<file path="config.mk">
export PLATFORM = ihp-sg13g2
export DESIGN_NAME = mem_access_unit
export DESIGN_NICKNAME = d
export VERILOG_FILES = /design/src/rtl/mem_access_unit.sv
export SDC_FILE = /design/constraint.sdc
export NUM_CORES = 1
export LEC_CHECK = 0
export BUFFER_PORTS_ARGS = -buffer_cell sg13g2_buf_1
export CORE_UTILIZATION = 45
export CTS_BUF_LIST = sg13g2_buf_4
export CTS_CLUSTER_DIAMETER = 60
export CTS_CLUSTER_SIZE = 8
export DETAILED_ROUTE_END_ITERATION = 6
export GPL_ROUTABILITY_DRIVEN = 0
export PLACE_DENSITY = 0.83
export SKIP_CTS_REPAIR_TIMING = 1
export SLEW_MARGIN = 20
export SYNTH_ARGS = -nofsm -noshare
export SYNTH_HDL_FRONTEND = slang
export SYNTH_SLANG_ARGS = --single-unit
</file>
<file path="constraint.sdc">
create_clock -name CLK -period 2.4 [get_ports CLK]
set_input_delay 0 -clock CLK [delete_from_list [all_inputs] [get_ports CLK]]
set_output_delay 0 -clock CLK [all_outputs]
set_load 0.02 [all_outputs]
</file>
<file path="src/rtl/mem_access_unit.sv">
// Load/store access unit: byte/half/word alignment, req/ack memory bus, extended load result.
// Optional MEM_TIMEOUT_EN adds a bus_ack timeout that completes the access with bus_err.
module mem_access_unit #(
  parameter int unsigned TIMEOUT_CYCLES = 255
) (
  input  logic        CLK,
  input  logic        RST_n,
  input  logic        start,
  input  logic        mem_write,
  input  logic [1:0]  size,
  input  logic        sign_ext,
  input  logic [31:0] addr,
  input  logic [31:0] wdata,
  output logic        busy,
  output logic        done,
  output logic [31:0] rdata,
  output logic        addr_err,
  output logic        bus_err,
  output logic        bus_req,
  output logic        bus_we,
  output logic [31:0] bus_addr,
  output logic [3:0]  bus_be,
  output logic [31:0] bus_wdata,
  input  logic        bus_ack,
  input  logic [31:0] bus_rdata
);

  typedef enum logic [1:0] {ST_IDLE = 2'd0, ST_REQ = 2'd1, ST_DONE = 2'd2} state_t;

  if ((TIMEOUT_CYCLES < 32'd1) || (TIMEOUT_CYCLES > 32'd65535)) begin : g_bad_timeout
    $error("mem_access_unit: TIMEOUT_CYCLES out of range 1..65535");
  end

  state_t      state_q, state_d;
  logic        busy_q, busy_d, done_q, done_d, addr_err_q, addr_err_d;
  logic        bus_req_q, bus_req_d, bus_we_q, bus_we_d;
  logic [31:0] rdata_q, rdata_d, bus_addr_q, bus_addr_d, bus_wdata_q, bus_wdata_d;
  logic [3:0]  bus_be_q, bus_be_d;
  logic [1:0]  size_q, size_d, lane_q, lane_d;
  logic        sign_ext_q, sign_ext_d;
  logic        legal_s;
  logic [3:0]  be_s;
  logic [31:0] wdata_s;
`ifdef MEM_TIMEOUT_EN
  localparam logic [15:0] TMO_LAST = 16'(TIMEOUT_CYCLES - 32'd1);
  logic [15:0] tmo_q, tmo_d;
  logic        bus_err_q, bus_err_d;
`endif

  // Shift the addressed lane down to bit 0, then sign- or zero-extend.
  function automatic logic [31:0] load_extract(input logic [1:0] sz, input logic [1:0] lane,
                                               input logic sext, input logic [31:0] word);
    logic [31:0] sh;
    logic [31:0] res;
    sh = word >> {lane, 3'b000};
    case (sz)
      2'b00:   res = {{24{sext & sh[7]}}, sh[7:0]};
      2'b01:   res = {{16{sext & sh[15]}}, sh[15:0]};
      default: res = word;
    endcase
    return res;
  endfunction

  always_comb begin
    legal_s = 1'b0;
    be_s    = 4'b0000;
    wdata_s = wdata;
    case (size)
      2'b00: begin
        legal_s = 1'b1;
        be_s    = 4'b0001 << addr[1:0];
        wdata_s = {4{wdata[7:0]}};
      end
      2'b01: begin
        legal_s = ~addr[0];
        be_s    = 4'b0011 << addr[1:0];
        wdata_s = {2{wdata[15:0]}};
      end
      2'b10: begin
        legal_s = (addr[1:0] == 2'b00);
        be_s    = 4'b1111;
      end
      default: legal_s = 1'b0;
    endcase
  end

  always_comb begin
    state_d     = state_q;
    busy_d      = busy_q;
    done_d      = 1'b0;
    addr_err_d  = 1'b0;
    bus_req_d   = bus_req_q;
    bus_we_d    = bus_we_q;
    rdata_d     = rdata_q;
    bus_addr_d  = bus_addr_q;
    bus_be_d    = bus_be_q;
    bus_wdata_d = bus_wdata_q;
    size_d      = size_q;
    lane_d      = lane_q;
    sign_ext_d  = sign_ext_q;
`ifdef MEM_TIMEOUT_EN
    tmo_d       = tmo_q;
    bus_err_d   = 1'b0;
`endif
    case (state_q)
      ST_IDLE: begin
        if (start) begin
          busy_d = 1'b1;
          if (legal_s) begin
            state_d     = ST_REQ;
            bus_req_d   = 1'b1;
            bus_we_d    = mem_write;
            bus_addr_d  = {addr[31:2], 2'b00};
            bus_be_d    = be_s;
            bus_wdata_d = wdata_s;
            size_d      = size;
            lane_d      = addr[1:0];
            sign_ext_d  = sign_ext;
`ifdef MEM_TIMEOUT_EN
            tmo_d       = 16'd0;
`endif
          end else begin
            state_d    = ST_DONE;
            done_d     = 1'b1;
            addr_err_d = 1'b1;
          end
        end else begin
          state_d = ST_IDLE;
        end
      end
      ST_REQ: begin
        if (bus_ack) begin
          state_d   = ST_DONE;
          done_d    = 1'b1;
          bus_req_d = 1'b0;
          if (!bus_we_q) begin
            rdata_d = load_extract(size_q, lane_q, sign_ext_q, bus_rdata);
          end else begin
            rdata_d = rdata_q;
          end
        end
`ifdef MEM_TIMEOUT_EN
        // An ack in the limit cycle takes the branch above and completes normally.
        else if (tmo_q == TMO_LAST) begin
          state_d   = ST_DONE;
          done_d    = 1'b1;
          bus_err_d = 1'b1;
          bus_req_d = 1'b0;
        end else begin
          tmo_d = tmo_q + 16'd1;
        end
`else
        else begin
          state_d = ST_REQ;
        end
`endif
      end
      ST_DONE: begin
        state_d = ST_IDLE;
        busy_d  = 1'b0;
      end
      default: begin
        state_d   = ST_IDLE;
        busy_d    = 1'b0;
        bus_req_d = 1'b0;
      end
    endcase
  end

  always_ff @(posedge CLK) begin
    if (!RST_n) begin
      state_q     <= ST_IDLE;
      busy_q      <= 1'b0;
      done_q      <= 1'b0;
      addr_err_q  <= 1'b0;
      bus_req_q   <= 1'b0;
      bus_we_q    <= 1'b0;
      rdata_q     <= 32'd0;
      bus_addr_q  <= 32'd0;
      bus_be_q    <= 4'd0;
      bus_wdata_q <= 32'd0;
      size_q      <= 2'd0;
      lane_q      <= 2'd0;
      sign_ext_q  <= 1'b0;
`ifdef MEM_TIMEOUT_EN
      tmo_q       <= 16'd0;
      bus_err_q   <= 1'b0;
`endif
    end else begin
      state_q     <= state_d;
      busy_q      <= busy_d;
      done_q      <= done_d;
      addr_err_q  <= addr_err_d;
      bus_req_q   <= bus_req_d;
      bus_we_q    <= bus_we_d;
      rdata_q     <= rdata_d;
      bus_addr_q  <= bus_addr_d;
      bus_be_q    <= bus_be_d;
      bus_wdata_q <= bus_wdata_d;
      size_q      <= size_d;
      lane_q      <= lane_d;
      sign_ext_q  <= sign_ext_d;
`ifdef MEM_TIMEOUT_EN
      tmo_q       <= tmo_d;
      bus_err_q   <= bus_err_d;
`endif
    end
  end

  assign busy      = busy_q;
  assign done      = done_q;
  assign addr_err  = addr_err_q;
  assign rdata     = rdata_q;
  assign bus_req   = bus_req_q;
  assign bus_we    = bus_we_q;
  assign bus_addr  = bus_addr_q;
  assign bus_be    = bus_be_q;
  assign bus_wdata = bus_wdata_q;
`ifdef MEM_TIMEOUT_EN
  assign bus_err   = bus_err_q;
`else
  assign bus_err   = 1'b0;
`endif

endmodule

</file>
### Yosys cells after proc, flatten, opt, wreduce, memory -nomap -nowiden

Cells that the tools add are included.

| word-level totals | value |
|---|---|
| output and inout port bits | 106 |
| word-level logic and storage cells | 57 |
| register bits | 110 |
| RAM bits | 0 |
| bits in latches | 0 |
| memories | 0 |
| memory bits (read-only) | 0 |

| operators by class | value |
|---|---|
| add/subtract/negate cells | 0 |
| shift operators | 3 |
| divide/modulo/power cells | 0 |
| reductions and logical operators | 9 |
| $lt $le $gt $ge | 0 |
| equality and inequality tests | 8 |
| multipliers | 0 |
| bitwise gates (word level) | 6 |
| mux-type cells | 18 |

Operators by type and width:

| cell | count |
|---|---|
| $pmux W32 S2 | 2 |
| $shr A32 B5 Y16 | 1 |
| $pmux W4 S3 | 1 |
| $logic_not A2 Y1 | 4 |
| $mux W1 | 7 |
| $eq A2 B1 Y1 const B | 3 |
| $mux W2 | 3 |
| $ne A2 B2 Y1 const B | 3 |
| $pmux W1 S3 | 2 |
| $reduce_and A3 Y1 | 2 |
| $eq A2 B2 Y1 const B | 2 |
| $not A1 Y1 | 4 |
| $pmux W1 S2 | 2 |
| $pmux W2 S2 | 1 |
| $reduce_and A2 Y1 | 2 |
| $reduce_and A4 Y1 | 1 |
| $shl A1 B2 Y4 const A | 1 |
| $shl A2 B2 Y4 const A | 1 |
| $and A1 B1 Y1 | 2 |

### Longest topological paths before layout

Gate-level depths: netlist of the first run.

| depth | value |
|---|---|
| depth in word-level cells | 5 |
| mapped depth | 9 |
| mapped depth without buffers | 5 |

### Least setup slack after synthesis of the first run

No wires, ideal clock.

| timing | value |
|---|---|
| path type | reg-to-reg |
| start point | register lane_q[1] |
| end point | register rdata_q[22], in the netlist rdata[22] |
| clock period less this slack | 0.952 ns |
| stages on the path, launching flop included | 9 |
| arrival time | 0.829 ns |
| slack | 1.448 ns |
| path buffers | 3 |
| path through | dfrbpq_1 -> buf_8 -> nand2b_1 -> o21ai_1 -> a221oi_1 -> or3_1 -> buf_4 -> buf_8 -> a21oi_1 |

| between the ends | value |
|---|---|
| longest elaborated chain between the ends | 3 |
| elaborated cells between the ends (all ways) | 4 |
| those cells by class | shift: 1; mux: 1; bitwise: 2 |

RTL lines:

| what | line | text |
|---|---|---|
| start, declared | 39 | `logic [1:0] size_q, size_d, lane_q, lane_d;` |
| start signal, assigned | 201 | `lane_q <= lane_d;` |
| $shr A32 B5 Y16 (*) | 55 | `sh = word >> {lane, 3'b000};` |
| $and A1 B1 Y1 (on tied branches) | 58, 57 |  |
| $pmux W32 S2 (*) | 56 | `case (sz)` |
| end signal, assigned | 196 | `rdata_q <= rdata_d;` |
| end, declared | 37 | `logic [31:0] rdata_q, rdata_d, bus_addr_q, bus_addr_d, bus_wdata_q, bus_wdata_d;` |

Every way passes the cells marked *; elsewhere a longest branch is shown, timed or not.
A chain may end at the register's enable or synchronous reset.

### Worst setup path after layout of the first run

| timing | value |
|---|---|
| start point | register state_q[0] |
| end point | register rdata_q[1], in the netlist rdata[1] |

| between the ends | value |
|---|---|
| longest elaborated chain between the ends | 2 |

RTL lines:

| what | line | text |
|---|---|---|
| start, declared | 34 | `state_t state_q, state_d;` |
| start signal, assigned | 190 | `state_q <= state_d;` |
| $eq A2 B1 Y1 | 105 | `case (state_q)` |
| $reduce_and A3 Y1 (no source line) | n/a |  |

Every way passes these cells.

==> impl_metrics.toml, run 1 <==
[global_route]
gr-total-overflow = 0
antenna_found_initial = 0
grt_pass1_wl_um = 37700
gr-usage-all-layers_pct = 8.86
first_global_vias = 5612
grt_max_degree = 17

[clock_tree]
htree_num_levels = 4
cts_tree = "done"
cts.sink_count = 109
cts.path.max_buffers = 2
cts_buffers = 17
clk_latency_ns = 0.31
cts.clk_slew.worst_paths_ns = 0.05
cts_root_buffer = "buf_4"

[timing]
fin_tns_setup_ns = 0
skew_ns = 0.00930
drv_fanout = 1
worst_pin_slew_ns = 0.546
setup_viol = 0
rsz0062_at_grt = "false"
relSlewSlack_pct = 78.2
drv_slew = 0
period_share_pct = 72.3
timing.fmax_mhz = 577
finalHoldViolations = 0
min_period_ns = 1.73

[place]
dp_hpwl_um = 20700
portBuffers = 206
dp.cells = 976

[die]
start_util_pct = 46.1
die_w_um = 193
ios = 210
die_h_um = 193
dieArea_um2 = 37300
num_rows = 41
core_um2 = 24400
taps = 0

[power_and_ir_drop]
clkPwrFrac_pct = 16.9
pwr-share-comb_pct = 15.5
internal_power_mw = 3.09
leakage_nw = 691
switching_share_pct = 20.0
power_frac_seq_pct = 67.6
switching_power_mw = 0.771
power_density_nw_per_um2 = 259
vdd_drop_max_uv = 3470

[setup_path]
crit_slowest_cell = "dlygate4sd3_1"
crit_path_max_incr_delay_ns = 0.39
rr_worst_depth = 8
critPathCaptureType = "register"
worstPathRequired_ns = 2.58
crit_start = "state_q[0]$_SDFF_PN0_"
cp_max_fo = 8
critPathArrivalTime_ns = 1.92
path_common_cell = "buf_1"
setup.worst_path.start_class = "register"
r2r-start = "state_q[0]$_SDFF_PN0_"
crit_path_cell_trace = "nand2_1 > nor3_2 > buf_1 > buf_1 > buf_1 > o21ai_1 > a21oi_1 > dlygate4sd3_1"
crit_type = "register to register"

[final_layout]
finalNonFillerCells = 1092
nets = 1195
num-fill-cells = 1243
area_growth_syn_to_layout_pct = 32.2
drive_gt1_share_pct = 12.8
diodes = 0

[synth]
syn_area_per_cell_um2 = 17.2
yosysTopAreaCell = "dfrbpq_1"
ys_ff_latch = 109
synthTopCellsByArea = "dfrbpq_1 (47%), a21oi_1 (7.9%), a21oi_2 (5.4%), o21ai_1 (5.1%), nand2_1 (4.8%)"
ys_types = 28
ys_warn_count = 1
ys_dominant_reg_cell = "dfrbpq_1"
synth_cells = 653
ys_seq_area_share_pct = 47.4
synth_most_common_cell = "dfrbpq_1"
synth_top_area_share_pct = 47.4
netlist_area_um2 = 11300
netlist_top_cells_count = "dfrbpq_1 (109), a21oi_1 (98), nand2_1 (75)"

[outcome]
status = "complete, but fails checks"
violations = "fanout limit"

[drt]
viasPerCell = 5.40
wl_per_cell_um = 26.3
ant_nets = 0
vias = 5902
drt_iter0_drc = 341
first_pass_iters = 4
drc = 0
drt-total-wl_um = 28800

[worst_hold_path]
hold_depth = 4
hold_class = "input pin to register"
worstHoldStart = "bus_rdata[8]"

[job]
cap_violations = 0
==> per-layer routing <==
metal / vias to the layer above / part of all wire [%] / wire length [um] / GRT usage [%]
Metal3: 202 / 41 / 11900 / 14.3
Metal1: 3060 / - / - / -
Metal5: - / 0.0035 / 1 / 0
Metal4: 2 / 4.8 / 1370 / 0
Metal2: 2638 / 54 / 15500 / 21.8
==> power by group through the flow <==
stage,Combinational [mW],Sequential [mW],Clock [mW]
3_3_place_gp,0.480,2.64,0
3_5_place_dp,0.489,2.64,0
2_1_floorplan,0.336,2.68,0
5_1_grt,0.654,2.61,0.736
6_report,0.600,2.61,0.651
4_1_cts,0.491,2.61,0.679
==> worst max-delay path: cells and delay by family, from the launching register on <==
family	cells	cell delay [ns]
buf+inv	4	0.98
simple gates	2	0.25
flops	1	0.21
compound gates	2	0.16
==> logic make-up (layout without fill, tap and decap cells) <==
logic type | count (synthesis) | after routing | synth area share [%]
simple gates | 233 | 233 | 19.5
compound gates | 212 | 212 | 19.3
mux | 25 | 25 | 4.21
other cells | 2 | 112 | 0.129
buf+inv | 72 | 401 | 9.44
flops | 109 | 109 | 47.4
==> cells in the final DEF, fill, tap and decap left out, drive strengths merged, types with 4 or more instances in the layout <==
cell and n:
buf 294, a21oi 140, nand2 117, dfrbpq 109, tiehi 109, dlygate4sd3 96, o21ai 63, nor2 50
mux2 24, nor3 24, nor2b 19, inv 11, a22oi 8, and2 8, nand2b 7, or3 4
nand3 4
==> flip-flops by register name, summed over array words and instances, names as in the netlist <==
signal	cells
bus_be	4
rdata	32
state_q	2
sign_ext_q	1
bus_req	1
bus_wdata	32
lane_q	2
bus_we	1
busy	1
addr_err	1
size_q	2
bus_addr	30
==> through the flow <==
stage | setup slack (ns) | area [um2] | hold WS, ns | power (mW) | utilization, %
after global routing | 0.525 | 14900 | 0.00505 | 4.00 | 61.0
after CTS | 0.877 | 13300 | -0.161 | 3.78 | 54.6
after global placement | 0.908 | 13000 | 0.172 | 3.12 | 53.5
after floorplan | 1.45 | 12100 | 0.106 | 3.02 | -
after detailed placement | 0.827 | 13000 | 0.176 | 3.13 | 53.5
final | 0.666 | 14900 | 0.0199 | 3.86 | 61.0
==> worst paths after layout <==
kind,slack [ns],to
max,0.67,rdata[1]$_SDFFE_PN0P_
min reg2reg,0.29,busy$_SDFFE_PN0P_
max reg2reg,0.67,rdata[1]$_SDFFE_PN0P_
min,0.02,rdata[8]$_SDFFE_PN0P_
==> final cells by class <==
class / instances / area, um2 / share of cell area (%)
Clock inverter: 3 / 16.3 / 0.110
Inverter: 8 / 43.5 / 0.293
Sequential cell: 109 / 5340 / 35.9
Clock buffer: 17 / 247 / 1.66
Tie cell: 112 / 813 / 5.46
Multi-Input combinational cell: 470 / 4840 / 32.5
Timing Repair Buffer: 373 / 3580 / 24.0
No activity file was read; power rests on OpenSTA's default activity.
==> inputs of run 2 (changes only) <==
PLACE_DENSITY = 0.86   (was 0.83)
clock period = 1.5 ns   (was 2.4 ns; I/O delays follow)
==> run 2 against run 1 <==
  * The run still ends with fanout limit unresolved
  * Fmax rose by 32%
  * Wire length rose by 7.2%
  * Final area rose by 0.60%
  * Clock power rose by 61%
  * Clock skew fell by 0.0018 ns
  * Global-route usage rose by 0.29 points
==> impl_metrics.toml, run 2 (synthesized netlist as in run 1, its figures left out) <==
[timing]
skew_ns = 0.00753
rsz0062_at_grt = "false"
fin_tns_setup_ns = 0
finalHoldViolations = 0
relSlewSlack_pct = 84.0
drv_fanout = 1
period_share_pct = 87.3
drv_slew = 0
timing.fmax_mhz = 764
min_period_ns = 1.31
setup_viol = 0
worst_pin_slew_ns = 0.401

[die]
taps = 0
start_util_pct = 46.1
num_rows = 41
core_um2 = 24400
die_w_um = 193
dieArea_um2 = 37300
ios = 210
die_h_um = 193

[final_layout]
area_growth_syn_to_layout_pct = 32.9
final_common_cell = "buf_1"
nets = 1203
layout_common_cells = "buf_1 (274), dfrbpq_1 (109), tiehi (109)"
diodes = 0
drive_gt1_share_pct = 13.9
fin_util_pct = 61.3

[worst_hold_path]
hold_class = "input pin to register"
hold_depth = 5

[clock_tree]
cts_buffers = 17
cts_tree = "done"
cts_root_buffer = "buf_4"
cts.clk_slew.worst_paths_ns = 0.05
htree_num_levels = 4
cts.path.max_buffers = 2
clk_latency_ns = 0.31
cts.sink_count = 109

[setup_path]
worstPathRequired_ns = 1.67
critPathArrivalTime_ns = 1.48
path_common_cell = "a21oi_1"
crit_path_max_incr_delay_ns = 0.32
setup.worst_path.start_class = "register"
crit_path_cell_trace = "buf_1 > nor2b_1 > a22oi_1 > nor2_1 > a21oi_1 > a21oi_1"
cp_max_fo = 8
crit_slowest_cell = "nor2b_1"
critPathCaptureType = "register"
rr_worst_depth = 6
crit_type = "register to register"

[power_and_ir_drop]
vdd_drop_max_uv = 4560
power_density_nw_per_um2 = 415
leakage_nw = 683

[outcome]
violations = "fanout limit"
status = "complete, but fails checks"

[drt]
wl_per_cell_um = 28.0
drc = 0
first_pass_iters = 6
viasPerCell = 5.68
ant_nets = 0
drt_iter0_drc = 527
drt-total-wl_um = 30800
vias = 6249

[global_route]
first_global_vias = 5618
gr-usage-all-layers_pct = 9.15
antenna_found_initial = 0
grt_pass1_wl_um = 38600
gr-total-overflow = 0
gr-usage-metal3_pct = 14.6
busiest_layer = "Metal2"
grt_util_metal4_pct = 0.120
metal2_usage_pct = 22.7
grt_max_degree = 17

[place]
dp_hpwl_um = 21500
portBuffers = 206

[job]
cap_violations = 0
-- run 2: worst max-delay path, delay by kind of cell, from the launching register on --
family,cells,cell delay [ns]
compound gates,3,0.31
buf+inv,1,0.18
flops,1,0.27
simple gates,2,0.40
-- run 2: cell type report --
| type | count | area [um2] |
|---|---|---|
| tie cells | 112 | 813 |
| clock buffers | 17 | 247 |
| flip-flops and latches | 109 | 5340 |
| repair buffers | 381 | 3670 |
| multi-input cells | 470 | 4840 |
| clock inverters | 3 | 16.3 |
| fillers | 1245 | 9430 |
| inverters | 8 | 43.5 |
-- run 2: metrics by stage --
step / instance area (um2) / power (mW) / setup slack, ns / hold WS [ns] / instances
floorplan: 12100 / 4.83 / 0.548 / 0.106 / 763
global placement: 13200 / 5.01 / 0.332 / 0.167 / 986
detailed placement: 13200 / 5.03 / 0.263 / 0.169 / 986
CTS: 13400 / 6.05 / 0.231 / -0.163 / 1006
global route: 15000 / 6.43 / 0.0913 / -0.0172 / 1100
finish: 15000 / 6.21 / 0.190 / 0.0269 / 1100
-- run 2: final timing paths --
check,startpoint,to,slack (ns)
setup / recovery,lane_q[0]$_SDFFE_PN0P_,rdata[5]$_SDFFE_PN0P_,0.19
hold reg to reg,bus_be[3]$_SDFFE_PN0P_,bus_be[3]$_SDFFE_PN0P_,0.30
setup reg to reg,lane_q[0]$_SDFFE_PN0P_,rdata[5]$_SDFFE_PN0P_,0.19
hold / removal,bus_rdata[8],rdata[0]$_SDFFE_PN0P_,0.03
-- run 2: metal layers --
layer   share of wire, %  wire length, um
Metal5              0.13               40
Metal3                39            12200
Metal4               9.4             2890
Metal2                51            15700
-- run 2: power by group --
part	total [mW]	internal [mW]	switching, mW
Clock	1.05	0.422	0.631
Sequential	4.17	4.11	0.0653
Combinational	0.988	0.418	0.571
==> inputs of run 3 (changes only) <==
PLACE_DENSITY = default   (was 0.86)
PLACE_DENSITY_LB_ADDON = 0.2   (was default)
==> run 3 against run 2 <==
  * The run still ends with fanout limit unresolved
  * Clock skew grew 0.0029 ns
  * First-iteration DRC count shrank 13%
  * Non-clock buffer count shrank 3
  * Clock power is essentially flat
  * Sequential share of layout area shrank 0.056 points
  * Cell count shrank 0.27%
  * Highest routed layer is now Metal4
  * Global-route usage is essentially flat
  * Total power shrank 0.49%
==> impl_metrics.toml, run 3 (synthesized netlist as in run 1, its figures left out) <==
[setup_path]
crit_type = "register to register"
crit_path_max_incr_delay_ns = 0.29
setup.worst_path.start_class = "register"
crit_slowest_cell = "dfrbpq_1"
path_common_cell = "buf_1"
critPathCaptureType = "register"
cp_num_buf_inv = 2
cp_max_fo = 8
path_delay_family = "buffers and inverters"
critPathArrivalTime_ns = 1.41
crit_path_cell_trace = "buf_1 > o21ai_1 > a221oi_1 > or3_1 > buf_1 > a21oi_1"
worstPathRequired_ns = 1.68

[final_layout]
final_common_cell = "buf_1"
drive_gt1_share_pct = 14.3
diodes = 0
fin_util_pct = 61.4
layout_common_cells = "buf_1 (266), dfrbpq_1 (109), tiehi (109)"
finalNonFillerCells = 1097
area_growth_syn_to_layout_pct = 33.2
nets = 1200
final_area_um2 = 15000

[global_route]
grt_pass1_wl_um = 38500
first_global_vias = 5729
gr-usage-all-layers_pct = 9.15
grt_max_degree = 17
antenna_found_initial = 0
gr-total-overflow = 0

[clock_tree]
cts.sink_count = 109
cts_root_buffer = "buf_4"
htree_num_levels = 4
clk_latency_ns = 0.31
cts.path.max_buffers = 2
cts.clk_slew.worst_paths_ns = 0.05
cts_tree = "done"
cts_buffers = 17

[worst_hold_path]
hold_class = "input pin to register"

[timing]
relSlewSlack_pct = 81.6
setup_viol = 0
fin_tns_setup_ns = 0
timing.fmax_mhz = 815
drv_slew = 0
finalHoldViolations = 0
rsz0062_at_grt = "false"
worst_pin_slew_ns = 0.460
skew_ns = 0.0104
drv_fanout = 1
period_share_pct = 81.8
worst_slack_ns = 0.273
hold_ws_ns = 0.00480
min_period_ns = 1.23

[die]
num_rows = 41
start_util_pct = 46.1
die_w_um = 193
ios = 210
core_um2 = 24400
die_h_um = 193
taps = 0
dieArea_um2 = 37300

[drt]
first_pass_iters = 5
ant_nets = 0
drt-total-wl_um = 27200
drc = 0
viasPerCell = 5.28
drt_iter0_drc = 459
wl_per_cell_um = 24.8
vias = 5790

[power_and_ir_drop]
leakage_nw = 672
power_density_nw_per_um2 = 412
vdd_drop_max_uv = 8030
fin_total_pwr_mw = 6.18

[place]
dp_hpwl_um = 21100
portBuffers = 206
dp.cells = 982
pre_cts_slack_ns = 0.292
place_area_um2 = 13200

[job]
cap_violations = 0

[outcome]
violations = "fanout limit"
status = "complete, but fails checks"
-- run 3: path summary, 6_finish.rpt --
kind / start / end / slack (ns) / depth (start not counted)
setup reg to reg: lane_q[0]$_SDFFE_PN0P_ / rdata[25]$_SDFFE_PN0P_ / 0.27 / 6
hold reg to reg: busy$_SDFFE_PN0P_ / busy$_SDFFE_PN0P_ / 0.30 / 2
setup / recovery: lane_q[0]$_SDFFE_PN0P_ / rdata[25]$_SDFFE_PN0P_ / 0.27 / 6
hold / removal: size[1] / bus_be[0]$_SDFFE_PN0P_ / 0.005 / 4
-- run 3: report_power, final --
group / internal (mW) / switching, mW
Combinational: 0.426 / 0.535
Clock: 0.422 / 0.627
Sequential: 4.11 / 0.0648
Total: 4.96 / 1.23
-- run 3: layer usage --
| layer | track usage (%) | wire length, um |
|---|---|---|
| Metal2 | 22.0 | 14000 |
| Metal3 | 15.2 | 12000 |
| Metal4 | 0.0239 | 1150 |
| Metal5 | 0 | 0 |
-- run 3: final cells by class --
| type | instances | area (um2) |
|---|---|---|
| Timing Repair Buffer | 378 | 3690 |
| Multi-Input combinational cell | 470 | 4840 |
| Tie cell | 112 | 813 |
| Clock buffer | 17 | 247 |
| Inverter | 8 | 43.5 |
| Fill cell | 1304 | 9410 |
| Sequential cell | 109 | 5340 |
| Clock inverter | 3 | 16.3 |
-- run 3: worst reg2reg max path: cells and delay by family, from the launching register on --
kind	cells	stage delay, ns
buffers and inverters	2	0.34
AOI/OAI and AO/OA	3	0.33
DFF	1	0.29
and+or+nand+nor	1	0.14
